The PDK used here is ASAP7 with modified .lib files: the timing, capacitance and power values were changed, while the .lef, .gds and wire RC files are unchanged. All results below are for the modified .lib, and differ from what the original PDK gives.

File: src/rtl/stk_seq_ctrl.sv
// stk_seq_ctrl: fetch/decode/issue sequencer for the stack-machine datapath.
// Fetches instruction words, issues unit opcodes on control_bus with a
// one-cycle unit_en strobe, and handles jumps, halt and stack-bound errors.
// The optional WAIT timeout is enabled by defining STK_SEQ_TIMEOUT_EN.
module stk_seq_ctrl #(
  parameter int DATA_LEN       = 8,
  parameter int PC_LEN         = 8,
  parameter int TIMEOUT_CYCLES = 16
) (
  input  logic                  clk,
  input  logic                  rst,
  input  logic                  start,
  output logic [PC_LEN-1:0]     imem_addr,
  output logic                  imem_rd,
  input  logic [DATA_LEN+3:0]   imem_data,
  input  logic                  stk_empty,
  input  logic                  stk_full,
  input  logic [DATA_LEN-1:0]   stk_top,
  output logic [3:0]            control_bus,
  output logic                  unit_en,
  output logic [DATA_LEN-1:0]   addr_const,
  input  logic                  unit_done,
  output logic [PC_LEN-1:0]     pc,
  output logic                  busy,
  output logic                  halted,
  output logic                  err,
  output logic [1:0]            err_code
);

  localparam logic [2:0] S_IDLE   = 3'd0;
  localparam logic [2:0] S_FETCH  = 3'd1;
  localparam logic [2:0] S_DECODE = 3'd2;
  localparam logic [2:0] S_ISSUE  = 3'd3;
  localparam logic [2:0] S_WAIT   = 3'd4;
  localparam logic [2:0] S_HALT   = 3'd5;
  localparam logic [2:0] S_ERR    = 3'd6;

  localparam logic [3:0] OP_PUSHC = 4'd0;
  localparam logic [3:0] OP_LOAD  = 4'd1;
  localparam logic [3:0] OP_STORE = 4'd2;
  localparam logic [3:0] OP_ADD   = 4'd3;
  localparam logic [3:0] OP_SUB   = 4'd4;
  localparam logic [3:0] OP_JMP   = 4'd5;
  localparam logic [3:0] OP_JZ    = 4'd6;
  localparam logic [3:0] OP_NOP   = 4'd7;

  localparam logic [1:0] E_ILLEGAL   = 2'd0;
  localparam logic [1:0] E_UNDERFLOW = 2'd1;
  localparam logic [1:0] E_OVERFLOW  = 2'd2;
`ifdef STK_SEQ_TIMEOUT_EN
  localparam logic [1:0] E_TIMEOUT   = 2'd3;
  localparam int         CW          = $clog2(TIMEOUT_CYCLES + 1);
  logic [CW-1:0]         wait_cnt;
`endif

  logic [2:0]          state;
  logic [3:0]          opcode;
  logic [DATA_LEN-1:0] operand;
  logic [PC_LEN-1:0]   jmp_tgt;

  assign opcode  = imem_data[DATA_LEN+3:DATA_LEN];
  assign operand = imem_data[DATA_LEN-1:0];
  assign jmp_tgt = PC_LEN'(operand);

  // Status and strobes are pure functions of state; imem_addr tracks pc.
  assign imem_addr = pc;
  assign imem_rd   = (state == S_FETCH);
  assign unit_en   = (state == S_ISSUE);
  assign busy      = (state == S_FETCH) || (state == S_DECODE) ||
                     (state == S_ISSUE) || (state == S_WAIT);
  assign halted    = (state == S_HALT);
  assign err       = (state == S_ERR);

  // Sequencer: state, program counter, issued opcode/operand and error code.
  // control_bus/addr_const double as the instruction register for issued ops.
  always_ff @(posedge clk) begin
    if (rst) begin
      state       <= S_IDLE;
      pc          <= '0;
      control_bus <= '0;
      addr_const  <= '0;
      err_code    <= '0;
`ifdef STK_SEQ_TIMEOUT_EN
      wait_cnt    <= '0;
`endif
    end else begin
      case (state)
        S_IDLE: begin
          if (start) begin
            pc    <= '0;
            state <= S_FETCH;
          end
        end
        S_FETCH: state <= S_DECODE;
        S_DECODE: begin
          pc <= pc + PC_LEN'(1);
          if (opcode inside {[4'd8:4'd14]}) begin
            err_code <= E_ILLEGAL;
            state    <= S_ERR;
          end else if ((opcode inside {OP_STORE, OP_ADD, OP_SUB, OP_JZ}) && stk_empty) begin
            err_code <= E_UNDERFLOW;
            state    <= S_ERR;
          end else if ((opcode inside {OP_PUSHC, OP_LOAD}) && stk_full) begin
            err_code <= E_OVERFLOW;
            state    <= S_ERR;
          end else if (opcode <= OP_SUB) begin
            control_bus <= opcode;
            addr_const  <= operand;
            state       <= S_ISSUE;
          end else begin
            case (opcode)
              OP_JMP: begin
                pc    <= jmp_tgt;
                state <= S_FETCH;
              end
              OP_JZ: begin
                if (stk_top == '0) pc <= jmp_tgt;
                state <= S_FETCH;
              end
              OP_NOP:  state <= S_FETCH;
              default: state <= S_HALT;
            endcase
          end
        end
        S_ISSUE: begin
          state <= S_WAIT;
`ifdef STK_SEQ_TIMEOUT_EN
          wait_cnt <= '0;
`endif
        end
        S_WAIT: begin
          if (unit_done) begin
            state <= S_FETCH;
`ifdef STK_SEQ_TIMEOUT_EN
          end else if (wait_cnt == CW'(TIMEOUT_CYCLES - 1)) begin
            err_code <= E_TIMEOUT;
            state    <= S_ERR;
          end else begin
            wait_cnt <= wait_cnt + CW'(1);
`endif
          end
        end
        S_HALT, S_ERR: begin
          if (start) begin
            err_code <= '0;
            pc       <= '0;
            state    <= S_FETCH;
          end
        end
        default: state <= S_IDLE;
      endcase
    end
  end

endmodule

File: config.mk
export PLATFORM = asap7
export DESIGN_NAME = stk_seq_ctrl
export DESIGN_NICKNAME = d
export VERILOG_FILES = /design/src/rtl/stk_seq_ctrl.sv
export SDC_FILE = /design/constraint.sdc
export NUM_CORES = 1
export LEC_CHECK = 0
export BUFFER_PORTS_ARGS = -buffer_cell BUFx4_ASAP7_75t_R
export CORE_ASPECT_RATIO = 2
export CORE_MARGIN = 2
export CORE_UTILIZATION = 55
export CORNER = TC
export CTS_BUF_LIST = BUFx4_ASAP7_75t_R
export CTS_CLUSTER_DIAMETER = 10
export CTS_CLUSTER_SIZE = 25
export DETAILED_ROUTE_END_ITERATION = 10
export PLACE_DENSITY = 0.86
export SETUP_SLACK_MARGIN = 5.0
export SYNTH_ARGS = -nofsm -noshare
export SYNTH_HDL_FRONTEND = slang
export SYNTH_SLANG_ARGS = --single-unit
export TC_NLDM_LIB_FILES = /design/modified/asap7sc7p5t_AO_RVT_TT_nldm_211120.lib /design/modified/asap7sc7p5t_INVBUF_RVT_TT_nldm_220122.lib /design/modified/asap7sc7p5t_OA_RVT_TT_nldm_211120.lib /design/modified/asap7sc7p5t_SIMPLE_RVT_TT_nldm_211120.lib /design/modified/asap7sc7p5t_SEQ_RVT_TT_nldm_220123.lib
File: constraint.sdc
# times in ps, capacitances in fF
create_clock -name clk -period 550 [get_ports clk]
set_input_delay 82.5 -clock clk [delete_from_list [all_inputs] [get_ports clk]]
set_output_delay 82.5 -clock clk [all_outputs]
set_load 5 [all_outputs]
File: asap7_excerpts/config.mk
# Excerpt of asap7/config.mk
# A value set with ?= is a default, which the design's own settings replace.
export DONT_USE_CELLS          = *x1p*_ASAP7* *xp*_ASAP7*
export DONT_USE_CELLS          += SDF* ICG*
export MIN_ROUTING_LAYER       ?= M2
export MIN_CLK_ROUTING_LAYER   ?= M4
export MAX_ROUTING_LAYER       ?= M7
File: asap7_excerpts/tech.lef
# Excerpt of asap7/lef/asap7_tech_1x_201209.lef
LAYER M2
  TYPE ROUTING ;
  DIRECTION HORIZONTAL ;
  WIDTH 0.018 ;
  PITCH 0.045 0.036 ;
END M2
LAYER M3
  TYPE ROUTING ;
  DIRECTION VERTICAL ;
  PITCH 0.036 ;
  WIDTH 0.018 ;
END M3
LAYER M4
  TYPE ROUTING ;
  DIRECTION HORIZONTAL ;
  PITCH 0.048 ;
  WIDTH 0.024 ;
END M4
LAYER M5
  TYPE ROUTING ;
  DIRECTION VERTICAL ;
  PITCH 0.048 ;
  WIDTH 0.024 ;
END M5
LAYER M6
  TYPE ROUTING ;
  DIRECTION HORIZONTAL ;
  PITCH 0.064 ;
  WIDTH 0.032 ;
END M6
LAYER M7
  TYPE ROUTING ;
  DIRECTION VERTICAL ;
  PITCH 0.064 ;
  WIDTH 0.032 ;
  TYPE ROUTING ;
  DIRECTION VERTICAL ;
END M7
# Excerpt of asap7/lef/asap7sc7p5t_28_R_1x_220121a.lef
SITE asap7sc7p5t
  CLASS CORE ;
  SIZE 0.054 BY 0.270 ;
END asap7sc7p5t
File: asap7_excerpts/setRC.tcl
# Excerpt of asap7/setRC.tcl
# kohm/um and fF/um, for estimates until the routed wires are extracted.
set_layer_rc -layer M2 -resistance 4.62311E-02 -capacitance 1.84542E-01
set_layer_rc -layer M3 -resistance 3.63251E-02 -capacitance 1.53955E-01
set_layer_rc -layer M4 -resistance 2.03083E-02 -capacitance 1.89434E-01
set_layer_rc -layer M5 -resistance 1.93005E-02 -capacitance 1.71593E-01
set_layer_rc -layer M6 -resistance 1.18619E-02 -capacitance 1.76146E-01
set_layer_rc -layer M7 -resistance 1.25311E-02 -capacitance 1.47030E-01
set_wire_rc -signal -resistance 3.23151E-02 -capacitance 1.73323E-01
set_wire_rc -clock -resistance 5.13971E-02 -capacitance 1.44549E-01
File: asap7_excerpts/modified/cells.lib
/* modified .lib: these are not the original PDK's values */
/* An excerpt, not the whole library; the values are the modified ones that the flow read. Cells:
   for some kinds of gate, the type with the most instances after synthesis (run 1). Some cells of
   the worst setup path after layout (run 1) are included. Some of that path's arcs have their delay
   table, with only the index points near the path's slews and loads. Further tables are examples,
   with their first few index points only. All files have the units and conditions of the first.
   Everything else is left out. */
/* /design/modified/asap7sc7p5t_AO_RVT_TT_nldm_211120.lib (modified) */
library (asap7sc7p5t_AO_RVT_TT_nldm_211120) {
  delay_model : table_lookup;
  capacitive_load_unit (1,ff);
  leakage_power_unit : "1pW";
  time_unit : "1ps";
  voltage_unit : "1V";
  nom_voltage : 0.7;
  lu_table_template (delay_template_7x7_x1) {
    variable_1 : input_net_transition;
    variable_2 : total_output_net_capacitance;
  }
  cell (AO21x1_ASAP7_75t_R) {
    area : 0.08748;
    leakage_power () {
      value : 78.8665;
    }
    pin (Y) {
      direction : output;
      function : "(A1 * A2) + (B)";
      timing () {
        related_pin : "A1";
        timing_sense : positive_unate;
        timing_type : combinational;
        cell_rise (delay_template_7x7_x1) {
          index_1 ("5, 10");
          index_2 ("0.72, 1.44");
          values ( \
            "18.3431, 21.9433", \
            "19.5619, 23.1604" \
          );
        }
      }
    }
    pin (A1) {
      direction : input;
      capacitance : 0.43926;
    }
    pin (A2) {
      direction : input;
      capacitance : 0.450316;
    }
    pin (B) {
      direction : input;
      capacitance : 0.450882;
    }
  }
}
/* /design/modified/asap7sc7p5t_INVBUF_RVT_TT_nldm_220122.lib (modified) */
library (asap7sc7p5t_INVBUF_RVT_TT_nldm_211120) {
  lu_table_template (delay_template_7x7_x1) {
    variable_1 : input_net_transition;
    variable_2 : total_output_net_capacitance;
  }
  cell (BUFx2_ASAP7_75t_R) {
    area : 0.0729;
    leakage_power () {
      value : 136.426;
    }
    pin (Y) {
      direction : output;
      function : "A";
    }
    pin (A) {
      direction : input;
      capacitance : 0.528936;
    }
  }
  cell (BUFx4_ASAP7_75t_R) {
    area : 0.10206;
    pin (Y) {
      direction : output;
      function : "A";
      timing () {
        related_pin : "A";
        timing_sense : positive_unate;
        timing_type : combinational;
        cell_rise (delay_template_7x7_x1) {
          index_1 ("5, 10");
          index_2 ("2.88, 5.76");
          values ( \
            "20.6701, 23.9976", \
            "22.1057, 25.5794" \
          );
        }
      }
    }
    pin (A) {
      direction : input;
      capacitance : 0.533363;
    }
  }
  cell (INVx1_ASAP7_75t_R) {
    area : 0.04374;
    leakage_power () {
      value : 70.0876;
    }
    pin (Y) {
      direction : output;
      function : "!A";
      timing () {
        related_pin : "A";
        timing_sense : negative_unate;
        timing_type : combinational;
        cell_rise (delay_template_7x7_x1) {
          index_1 ("20, 40, 80");
          index_2 ("0.72, 1.44");
          values ( \
            "9.50642, 12.5203", \
            "12.8657, 16.9729", \
            "17.2887, 23.0611" \
          );
        }
      }
    }
    pin (A) {
      direction : input;
      capacitance : 0.557935;
    }
  }
}
/* /design/modified/asap7sc7p5t_OA_RVT_TT_nldm_211120.lib (modified) */
library (asap7sc7p5t_OA_RVT_TT_nldm_211120) {
  lu_table_template (delay_template_7x7_x1) {
    variable_1 : input_net_transition;
    variable_2 : total_output_net_capacitance;
  }
  power_lut_template (power_template_7x7_x1) {
    variable_1 : input_transition_time;
    variable_2 : total_output_net_capacitance;
  }
  cell (OA211x2_ASAP7_75t_R) {
    area : 0.11664;
    leakage_power () {
      value : 102.99;
    }
    pin (Y) {
      direction : output;
      function : "(A1 * B * C) + (A2 * B * C)";
      timing () {
        related_pin : "A1";
        timing_sense : positive_unate;
        timing_type : combinational;
        cell_rise (delay_template_7x7_x1) {
          index_1 ("5, 10");
          index_2 ("1.44, 2.88");
          values ( \
            "16.411, 19.0227", \
            "17.29, 19.905" \
          );
        }
      }
      internal_power () {
        related_pin : "C";
        when : "(!A1 * A2 * B)";
        rise_power (power_template_7x7_x1) {
          index_1 ("5, 10");
          index_2 ("1.44, 2.88, 5.76");
          values ( \
            "0.204345, 0.211057, 0.219633", \
            "0.202205, 0.209068, 0.218233" \
          );
        }
      }
    }
    pin (A1) {
      direction : input;
      capacitance : 0.483211;
    }
    pin (A2) {
      direction : input;
      capacitance : 0.511739;
    }
    pin (B) {
      direction : input;
      capacitance : 0.389874;
    }
    pin (C) {
      direction : input;
      capacitance : 0.400409;
    }
  }
}
/* /design/modified/asap7sc7p5t_SIMPLE_RVT_TT_nldm_211120.lib (modified) */
library (asap7sc7p5t_SIMPLE_RVT_TT_nldm_211120) {
  lu_table_template (delay_template_7x7_x1) {
    variable_1 : input_net_transition;
    variable_2 : total_output_net_capacitance;
  }
  power_lut_template (power_template_7x7_x1) {
    variable_1 : input_transition_time;
    variable_2 : total_output_net_capacitance;
  }
  cell (AND3x1_ASAP7_75t_R) {
    area : 0.08748;
    leakage_power () {
      value : 64.4864;
    }
    pin (Y) {
      direction : output;
      function : "(A * B * C)";
      timing () {
        related_pin : "A";
        timing_sense : positive_unate;
        timing_type : combinational;
        cell_rise (delay_template_7x7_x1) {
          index_1 ("5, 10, 20");
          index_2 ("0.72, 1.44");
          values ( \
            "12.7039, 14.8976", \
            "13.4554, 15.6766", \
            "15.1178, 17.2751" \
          );
        }
      }
    }
    pin (A) {
      direction : input;
      capacitance : 0.406931;
    }
    pin (B) {
      direction : input;
      capacitance : 0.38158;
    }
    pin (C) {
      direction : input;
      capacitance : 0.38108;
    }
  }
  cell (NAND2x1_ASAP7_75t_R) {
    area : 0.08748;
    leakage_power () {
      value : 60.2154;
    }
    pin (Y) {
      direction : output;
      function : "(!A) + (!B)";
      timing () {
        related_pin : "A";
        timing_sense : negative_unate;
        timing_type : combinational;
        cell_rise (delay_template_7x7_x1) {
          index_1 ("5, 10, 20");
          index_2 ("0.72, 1.44");
          values ( \
            "9.02808, 11.6069", \
            "10.5205, 13.184", \
            "13.7031, 16.3164" \
          );
        }
      }
      internal_power () {
        related_pin : "B";
        rise_power (power_template_7x7_x1) {
          index_1 ("5, 10");
          index_2 ("0.72, 1.44, 2.88");
          values ( \
            "0.219101, 0.227817, 0.234876", \
            "0.210482, 0.21731, 0.225209" \
          );
        }
      }
    }
    pin (A) {
      direction : input;
      capacitance : 0.980281;
    }
    pin (B) {
      direction : input;
      capacitance : 0.980428;
    }
  }
  cell (NOR2x1_ASAP7_75t_R) {
    area : 0.08748;
    leakage_power () {
      value : 100.117;
    }
    pin (Y) {
      direction : output;
      function : "(!A * !B)";
      timing () {
        related_pin : "A";
        timing_sense : negative_unate;
        timing_type : combinational;
        cell_rise (delay_template_7x7_x1) {
          index_1 ("5, 10, 20");
          index_2 ("0.72, 1.44");
          values ( \
            "5.88756, 7.66735", \
            "6.84139, 8.63524", \
            "8.3558, 10.3519" \
          );
        }
      }
    }
    pin (A) {
      direction : input;
      capacitance : 0.75102;
    }
    pin (B) {
      direction : input;
      capacitance : 0.762885;
    }
  }
  cell (OR3x1_ASAP7_75t_R) {
    area : 0.08748;
    pin (Y) {
      direction : output;
      function : "(A) + (B) + (C)";
      timing () {
        related_pin : "A";
        timing_sense : positive_unate;
        timing_type : combinational;
        cell_fall (delay_template_7x7_x1) {
          index_1 ("20, 40, 80");
          index_2 ("1.44, 2.88");
          values ( \
            "25.9295, 30.5422", \
            "30.261, 34.9236", \
            "36.7002, 41.4947" \
          );
        }
      }
    }
    pin (A) {
      direction : input;
      capacitance : 0.408141;
    }
    pin (B) {
      direction : input;
      capacitance : 0.381613;
    }
    pin (C) {
      direction : input;
      capacitance : 0.38181;
    }
  }
  cell (OR4x1_ASAP7_75t_R) {
    area : 0.10206;
    leakage_power () {
      value : 120.805;
    }
    pin (Y) {
      direction : output;
      function : "(A) + (B) + (C) + (D)";
    }
    pin (A) {
      direction : input;
      capacitance : 0.411361;
    }
    pin (B) {
      direction : input;
      capacitance : 0.38078;
    }
    pin (C) {
      direction : input;
      capacitance : 0.377966;
    }
    pin (D) {
      direction : input;
      capacitance : 0.39139;
    }
  }
  cell (XNOR2x2_ASAP7_75t_R) {
    area : 0.16038;
    leakage_power () {
      value : 179.768;
    }
    pin (Y) {
      direction : output;
      function : "(A * B) + (!A * !B)";
      timing () {
        related_pin : "A";
        timing_sense : positive_unate;
        timing_type : combinational;
        when : "B";
        cell_rise (delay_template_7x7_x1) {
          index_1 ("5, 10");
          index_2 ("1.44, 2.88, 5.76");
          values ( \
            "21.2269, 24.8092, 30.9613", \
            "22.3461, 25.928, 32.0812" \
          );
        }
      }
    }
    pin (A) {
      direction : input;
      capacitance : 0.972655;
    }
    pin (B) {
      direction : input;
      capacitance : 0.940348;
    }
  }
}
/* /design/modified/asap7sc7p5t_SEQ_RVT_TT_nldm_220123.lib (modified) */
library (asap7sc7p5t_SEQ_RVT_TT_nldm_220123) {
  lu_table_template (delay_template_7x7) {
    variable_1 : input_net_transition;
    variable_2 : total_output_net_capacitance;
  }
  power_lut_template (passive_power_template_7x1) {
    variable_1 : input_transition_time;
  }
  cell (DFFHQNx1_ASAP7_75t_R) {
    area : 0.2916;
    leakage_power () {
      value : 190.682;
    }
    pin (QN) {
      direction : output;
      function : "IQN";
      timing () {
        related_pin : "CLK";
        timing_sense : non_unate;
        timing_type : rising_edge;
        cell_rise (delay_template_7x7) {
          index_1 ("10, 20, 40, 80");
          index_2 ("5.76, 11.52");
          values ( \
            "70.9969, 93.45", \
            "74.0938, 96.5466", \
            "79.228, 101.694", \
            "86.2934, 108.754" \
          );
        }
      }
    }
    pin (CLK) {
      direction : input;
      capacitance : 0.370294;
      internal_power () {
        when : "(!D * !QN)";
        fall_power (passive_power_template_7x1) {
          index_1 ("5, 10");
          values ( \
            "0.350041, 0.347947" \
          );
        }
      }
    }
    pin (D) {
      direction : input;
      capacitance : 0.435881;
    }
    ff (IQN,IQNN) {
      clocked_on : "CLK";
      next_state : "!D";
    }
  }
}
(results with the modified .lib)
---- After elaboration in Yosys (flattened, before gate mapping) ----
Cells that the tools add are included.
Widths: inputs -> output; s select.
storage, ports and cells
  register bits after elaboration ......... 25
  bits of input ports ..................... 26
cells by class
  add/sub/neg operators ................... 1
  order comparisons ....................... 3
  equality and inequality tests ........... 17
  multiplexer cells ....................... 21
  bitwise gates (word level) .............. 3
  reductions and logical operators ........ 20
operators with widths
  operator             number
  $mux 8               6
  $pmux 8 s2           2
  $mux 3               7
  $eq 4x3->1 const B   4
  $pmux 3 s5           1
  $eq 3x3->1 const B   3
  $add 8x1->8 const B  1
  $eq 4x2->1 const B   2
  $logic_not 8->1      1
  $mux 2               4
  $eq 3x2->1 const B   2
  $reduce_bool 2->1    3
  $reduce_or 3->1      2
  $reduce_and 5->1     1
  $eq 4x1->1 const B   1
  $ge 4x4->1 const B   1
  $le 4x3->1 const B   1
  $le 4x4->1 const B   1
  $logic_not 4->1      1
  $ne 2x2->1 const B   2
  $ne 4x1->1 const B   1
  $pmux 2 s2           1
  $reduce_and 2->1     2
  $reduce_bool 4->1    1
  8 further kinds      14

---- Depth between registers and ports, before layout ----
Gate-level depths: netlist (run 1).
  depth in word-level cells ............... 8
  depth in mapped cells ................... 7
  depth with buffers taken out ............ 6

---- Least setup slack after synthesis (run 1) ----
Ideal clock, no wire load.
  path kind ............................... input to register
  start point ............................. input imem_data[11]
  end point ............................... register control_bus[0]
  setup time .............................. 12.8 ps
  arrival ................................. 245.3 ps
  data required time ...................... 537.2 ps
  path slack .............................. 291.9 ps
  stages .................................. 7
  buffers on the path ..................... 1
  path through ............................ OR2x2 > AO21x1 > AO32x1 > OR4x2 > BUFx3 > NAND2x1 > OA211x2
between the ends
  cells in the longest elaborated chain, start to end .. 5
  elaborated cells between the ends (all ways) .. 18
  classes of those cells .................. order compare: 3; eq/ne: 5; bitwise: 3; reduce/logical: 7
ends and longest elaborated chain
  what                                                           RTL line  text
  from (decl)                                                    15        input logic [DATA_LEN+3:0] imem_data,
  $eq 4x2->1 (tied with other cells)                             100       end else if ((opcode inside {OP_STORE, OP_ADD, OP_SUB, OP_JZ}) && stk_empty) begin
  $reduce_bool 4->1 / $reduce_bool 2->1 (equally long branches)  100, 103
  $logic_and 1x1->1, on equally long branches                    100, 103
  $not 1->1 (no source line)                                     n/a
  $reduce_and 5->1 (no source line) *                            n/a
  to (signal assigned)                                           107       control_bus <= opcode;
  to (decl)                                                      19        output logic [3:0] control_bus,
Mark *: on every way between the ends. The rest lies on a longest branch, timed or not.
A chain may end at the register's enable or synchronous reset.

---- Worst setup path after layout (run 1) ----
  start point ............................. register state[0]
  end point ............................... output err
between the ends
  cells in the longest elaborated chain, start to end .. 1
ends and longest elaborated chain
  what                    RTL line  text
  from (decl)             56        logic [2:0] state;
  from (signal assigned)  78        state <= S_IDLE;
  from (signal assigned)  91        state <= S_FETCH;
  from (signal assigned)  94        S_FETCH: state <= S_DECODE;
  $eq 3x3->1              72        assign err = (state == S_ERR);
  to (decl)               26        output logic err,
No other way between the ends.

---- Use of the excerpt's cells after synthesis (run 1) ----
cells by type
  library cell      number  area of all instances (um^2)
  INVx1             34      1.487
  DFFHQNx1          25      7.290
  BUFx2             20      1.458
  NAND2x1           18      1.575
  OA211x2           15      1.750
  AND3x1            12      1.050
  AO21x1            11      0.962
  NOR2x1            6       0.525
  OR4x1             4       0.408
  OR3x1             4       0.350
  XNOR2x2           3       0.481
  other types (22)  49      5.832
  total             201     23.168

---- Worst setup path after layout (run 1), arc by arc ----
Loads are pin plus wire capacitance. Wire resistance can move a delay away from a plain table lookup.
start of the path
  path kind ............................... register to output
  clock arrival at the launching flip-flop .. 45.2 ps
arc by arc
  library cell  timing arc  edges       wire delay to the input (ps)  input slew (ps)  fanout  load (fF)  cell delay (ps)  output arrival (ps)
  DFFHQNx1      CLK->QN     rise->rise  0.0                           21.7             8       5.78       74.3             119.4
  INVx1         A->Y        rise->fall  0.4                           59.4             6       4.09       27.5             147.4
  OR3x1         A->Y        fall->fall  0.5                           34.5             4       2.75       33.1             181.0
  INVx1         A->Y        fall->rise  0.1                           21.1             1       0.62       9.3              190.4
  BUFx4         A->Y        rise->rise  0.0                           9.8              1       5.26       24.6             215.0
at the end point
  arrival ................................. 215.6 ps
  data required time ...................... 467.5 ps
  path slack .............................. 251.9 ps

(results with the modified .lib)
==> summary.txt, run 1 <==
Pwr per Cell Area: 5450 nW/µm²
first-pass GRT wire length: 884 µm
Pint: 0.0951 mW
min cycle time layout: 298 ps
Hold Crit Class: primary input to flip-flop
Critical-path top delay cell: DFFHQNx1
Setup crit start kind: flip-flop
M2 Use GR: 0.0975
Final HPWL DP: 469 µm
drc violations: 0
post-synth net total: 227
R2R Setup Slk: 315 ps
diode count: 0
CP endpoint kind: output pin
r2r endpoint: imem_addr[4]
die area: 113 µm²
routing usage on M4: 0.0235
H-tree lvl count: 1
Syn Inst Count: 201
critical path endpoint: err
commonest non-fill, non-tap cell in the layout: BUFx4
Final Cycle Share: 0.542
crit path DAT: 216 ps
f_max: 3.35 GHz
sequential share of power: 0.293
outcome: finished, final reports clean
vias per cell: 6.12
CP peak stage delay: 74 ps
setup_tns: 0 ps
crit-path cells: INVx1 > OR3x1 > INVx1 > BUFx4
hold_buf cts: 0
register area share after synthesis: 0.315
worst setup margin: 252 ps
Leakage Power: 27.1 nW
Place WS: 245 ps
commonest non-fill, non-tap cells in the layout: 63 x BUFx4, 34 x INVx1, 25 x DFFHQNx1
synth warn: 1
remaining global-route overflow: 0
gr usage total: 0.0582
worst-margin pin slew: 117 ps
Total Wirelength: 555 µm
CTS buffer count: 3
Top FF cell, synth: DFFHQNx1
initial drt markers: 73
global routing's busiest layer: M3
routability congestion estimate: 0.589
Final Instance Area: 29.9 µm²
Buffers on Ports: 60
Longest Clk Path Bufs: 2
Max IR drop VDD: 1.89 mV
P_sw: 0.0678 mW
vias in the first global route: 1846
Clk pwr share: 0.168
RR Startpoint: state[1]
DR vias: 1890
post-synthesis cell type count: 33
DR pass1 iterations: 4
Comb pwr share: 0.539
maxcap violations: 0
CTS tree: built
Final setup viols: 0
Worst Clk Skew: 2.22 ps
overall power: 0.163 mW
most frequent CP cell: INVx1
area grow syn2layout: 29.1%
Async SR Flop Fraction: 0
mapped cell area: 23.2 µm²
layout cell share with drive strength beyond 1: 0.444
Reg2Reg Depth: 6
initial core utilization: 0.573
Die X-Extent: 8.59 µm
CP Launch Point: state[0]
Nets: 270
Yosys reg bits: 25
RSZ-0062 raised after global routing: no
switch share: 0.416
Placed Area: 29.5 µm²
core area: 40.4 µm²
clk slew on worst S/H paths: 22 ps
Die Ht: 13.2 µm
final core utilization: 0.740
M3 GRT Util: 0.130
worst-skew pair later-pin latency: 46 ps
critical path type: flip-flop to output pin
Max Slew Vio Count: 0
fill count: 235
WL/cell: 1.80 µm
CTS Root Cell: BUFx4
Clock Sinks: 25
CP Data Required Time: 468 ps
Final Hold Vio Count: 0
antenna viol nets, final: 0
IO Count: 61
Synth Area per Inst: 0.115 µm²
Rel. slew slack: 0.634
critical path fanouts, max: 8
largest net degree at the start of global routing: 27
PostCTS Resize Cnt: 0
FP Rows: 33
Post-CTS Repair Setup Buffers: 0
==> metrics by stage <==
step	hold WS, ps	cells
after CTS	47.7	309
after global placement	47.8	305
after global routing	46.7	309
after floorplan	52.7	201
after detailed placement	47.7	305
final	47.3	309
==> critical path, delay by kind of cell (launching register included) <==
kind,cells,cell delay (ps)
and+or+nand+nor,1,33
DFF,1,74
buffers and inverters,3,61
==> worst min path at each step <==
stage / start / endpoint / depth (start not counted)
after floorplan: control_bus[2] / control_bus[2] / 1
after global placement: control_bus[3] / control_bus[3] / 2
after detailed placement: control_bus[3] / control_bus[3] / 2
after CTS: rst / control_bus[2] / 2
after global routing: rst / control_bus[2] / 2
final: rst / control_bus[2] / 2
==> cell families after synthesis <==
kind of cell | count (synthesis) | share of synthesized area
flip-flops | 25 | 0.315
AND/OR/NAND/NOR | 61 | 0.244
XOR/XNOR | 4 | 0.0277
AO/OA/AOI/OAI | 54 | 0.274
buffers and inverters | 57 | 0.140
==> layout make-up <==
class,count,area [µm²],area share
clock buffer,3,0.306,0.0102
inverter,35,1.55,0.0517
multi-input combinational,119,12.6,0.423
sequential,25,7.29,0.244
clock inverter,1,0.0875,0.00292
timing repair buffer,60,6.12,0.205
tap,66,1.92,0.0643
==> cells in the mapped netlist, types with 2 or more instances <==
cell type   n  area share
AND4x1      5       0.022
OAI21x1     3       0.015
BUFx2      20       0.063
OR4x1       4       0.018
OA211x2    15       0.076
OR2x2       4       0.015
AND3x1     12       0.045
AO21x1     11       0.042
AND2x2      4       0.015
AO22x1      2       0.011
INVx1      34       0.064
NAND2x1    18       0.068
DFFHQNx1   25        0.31
OA31x2      2       0.019
AO32x1      6       0.030
NOR2x1      6       0.023
OA21x2      9       0.040
XNOR2x2     3       0.021
OR3x1       4       0.015
==> power groups by stage <==
stage	logic (mW)	registers, mW	clock network [mW]
5_1_grt	0.0920	0.0485	0.0287
3_5_place_dp	0.0881	0.0491	0
2_1_floorplan	0.0688	0.0458	0
3_3_place_gp	0.0878	0.0491	0
6_report	0.0878	0.0478	0.0273
4_1_cts	0.0883	0.0477	0.0273
==> sequential cells by signal, summed over array words and instances (netlist names) <==
| name | cells |
|---|---|
| addr_const | 8 |
| imem_addr | 8 |
| control_bus | 4 |
| state | 3 |
| err_code | 2 |
==> layer usage <==
layer | vias to the layer above | routed length [µm]
M7 | - | 0
M1 | 761 | -
M6 | 0 | 0
M5 | 0 | 35
M4 | 30 | 46
M3 | 102 | 295
M2 | 997 | 178
Power figures use the tool's default switching activity.
==> inputs of run 2 (changes only) <==
--- a/config.mk
+++ b/config.mk
@@ -8,13 +8,13 @@
 export BUFFER_PORTS_ARGS = -buffer_cell BUFx4_ASAP7_75t_R
 export CORE_ASPECT_RATIO = 2
 export CORE_MARGIN = 2
-export CORE_UTILIZATION = 55
+export CORE_UTILIZATION = 48
 export CORNER = TC
 export CTS_BUF_LIST = BUFx4_ASAP7_75t_R
 export CTS_CLUSTER_DIAMETER = 10
 export CTS_CLUSTER_SIZE = 25
 export DETAILED_ROUTE_END_ITERATION = 10
-export PLACE_DENSITY = 0.86
+export PLACE_DENSITY = 0.8
 export SETUP_SLACK_MARGIN = 5.0
 export SYNTH_ARGS = -nofsm -noshare
 export SYNTH_HDL_FRONTEND = slang
==> constraint.sdc (replaced) <==
# times in ps, capacitances in fF
create_clock -name clk -period 258 [get_ports clk]
set_input_delay 38.7 -clock clk [delete_from_list [all_inputs] [get_ports clk]]
set_output_delay 38.7 -clock clk [all_outputs]
set_load 5 [all_outputs]
(results with the modified .lib)
==> run 2 against run 1 <==
  * Critical path depth did not move
  * Routed wire length fell by 2.0%
  * Largest cell class unchanged
  * Sequential share of layout area fell by 0.21 points
  * Setup slack got worse by 240 ps
==> summary.txt, run 2 (synthesized netlist as in run 1, its figures left out) <==
Post-CTS Repair Setup Buffers: 0 (unchanged)
FP Rows: 35 (was 33)
area occupied by multi-input gates: 12.6 µm² (unchanged)
IO Count: 61 (unchanged)
vias in the first global route: 1814 (was 1846)
Die Ht: 13.8 µm (was 13.2 µm)
die area: 123 µm² (was 113 µm²)
Clock Sinks: 25 (unchanged)
CP Data Required Time: 219 ps (was 468 ps)
largest net degree at the start of global routing: 22 (was 27)
area grow syn2layout: 30.5% (was 29.1%)
register area: 7.30 µm² (was 7.29 µm²)
DR vias: 1870 (was 1890)
core area: 45.9 µm² (was 40.4 µm²)
antenna viol nets, final: 0 (unchanged)
gr usage total: 0.0531 (was 0.0582)
Hold Crit Class: primary input to flip-flop (unchanged)
min cycle time layout: 243 ps
Die X-Extent: 8.91 µm (was 8.59 µm)
RSZ-0062 raised after global routing: no (unchanged)
Final HPWL DP: 473 µm (was 469 µm)
commonest non-fill, non-tap cell in the layout: BUFx4 (unchanged)
maxcap violations: 0 (unchanged)
CP endpoint kind: output pin (unchanged)
vias per cell: 5.94 (was 6.12)
Nets: 272 (was 270)
Final setup viols: 0 (unchanged)
DR pass1 iterations: 4 (unchanged)
initial core utilization: 0.504 (was 0.573)
crit path DAT: 205 ps (was 216 ps)
CTS Root Cell: BUFx4 (unchanged)
worst-skew pair later-pin latency: 47 ps (was 46 ps)
commonest non-fill, non-tap cells in the layout: 63 x BUFx4, 34 x INVx1, 24 x DFFHQNx1 (was 63 x BUFx4, 34 x INVx1, 25 x DFFHQNx1)
initial drt markers: 22 (was 73)
worst-margin pin slew: 83.5 ps (was 117 ps)
Pwr per Cell Area: 11600 nW/µm² (was 5450 nW/µm²)
Buffers on Ports: 60 (unchanged)
final cell count without fillers: 315 (was 309)
PostCTS Resize Cnt: 0 (unchanged)
f_max: 4.11 GHz
routability congestion estimate: 0.566 (was 0.589)
layout cell share with drive strength beyond 1: 0.453 (was 0.444)
DP Cell Count: 311 (was 305)
Max IR drop VDD: 4.40 mV (was 1.89 mV)
diode count: 0 (unchanged)
Total Wirelength: 544 µm (was 555 µm)
Longest Clk Path Bufs: 2 (unchanged)
CTS tree: built (unchanged)
WL/cell: 1.73 µm (was 1.80 µm)
remaining global-route overflow: 0 (unchanged)
hold_buf cts: 0 (unchanged)
outcome: finished, final reports clean (unchanged)
critical path fanouts, max: 8 (unchanged)
Leakage Power: 27.4 nW (was 27.1 nW)
Max Slew Vio Count: 0 (unchanged)
fill count: 260 (was 235)
Final Cycle Share: 0.943
CTS buffer count: 3 (unchanged)
H-tree lvl count: 1 (unchanged)
Rel. slew slack: 0.739 (was 0.634)
Final Hold Vio Count: 0 (unchanged)
clk slew on worst S/H paths: 23 ps (was 22 ps)
critical path type: flip-flop to output pin (unchanged)
drc violations: 0 (unchanged)
Setup crit start kind: flip-flop (unchanged)
first-pass GRT wire length: 851 µm (was 884 µm)
overall power: 0.351 mW (was 0.163 mW)
Worst Clk Skew: 3.09 ps (was 2.22 ps)
## run 2: changes by cell type in the layout (fill, tap and decap cells not counted), sizes merged
| cell | change |
|---|---|
| BUF | +2 |
## run 2: critical path: stages (launching register included)
cell and delay (ps):
DFFHQNx2 69, INVx1 23, OR3x1 32, INVx1 9
BUFx4 24
## run 2: layer usage
layer	track usage	vias up	wire, µm	share of wire
M7	0	-	0	0
M3	0.115	106	284	0.52
M5	0.0275	0	33	0.061
M4	0.0261	33	59	0.11
M1	-	765	-	-
M2	0.0881	966	168	0.31
M6	0	0	0	0
## run 2: path summary, 6_finish.rpt
check             slack (ps)  depth (start not counted)        endpoint           start
hold / removal             3                          2  control_bus[2]             rst
setup reg to reg          35                          4  control_bus[1]        state[2]
hold reg to reg           48                          2  control_bus[3]  control_bus[3]
setup / recovery          15                          4             err        state[0]
## run 2: area by class of cell
cell class | instances | share of cell area
clock buffer | 3 | 0.0101
multi-input combinational | 119 | 0.418
timing repair buffer | 62 | 0.208
inverter | 35 | 0.0511
tap | 70 | 0.0675
sequential | 25 | 0.242
clock inverter | 1 | 0.00338
## run 2: through the flow
stage                     TNS (ps)   util  setup WS [ps]  area, µm²  hold WS, ps
after global routing             0  0.658           8.41       30.2         1.68
after floorplan                  0      -           21.7       23.2         34.9
after detailed placement     -1.27  0.649          -1.27       29.8         47.8
after global placement      -0.902  0.649         -0.902       29.8         47.6
final                            0  0.658           14.6       30.2         3.44
after CTS                        0  0.658           5.76       30.2         2.88
## run 2: report_power, final
| part | switching, mW | internal, mW | total [mW] |
|---|---|---|---|
| Sequential | 0.0166 | 0.0829 | 0.0995 |
| Combinational | 0.0945 | 0.0972 | 0.192 |
| Clock | 0.0332 | 0.0262 | 0.0594 |
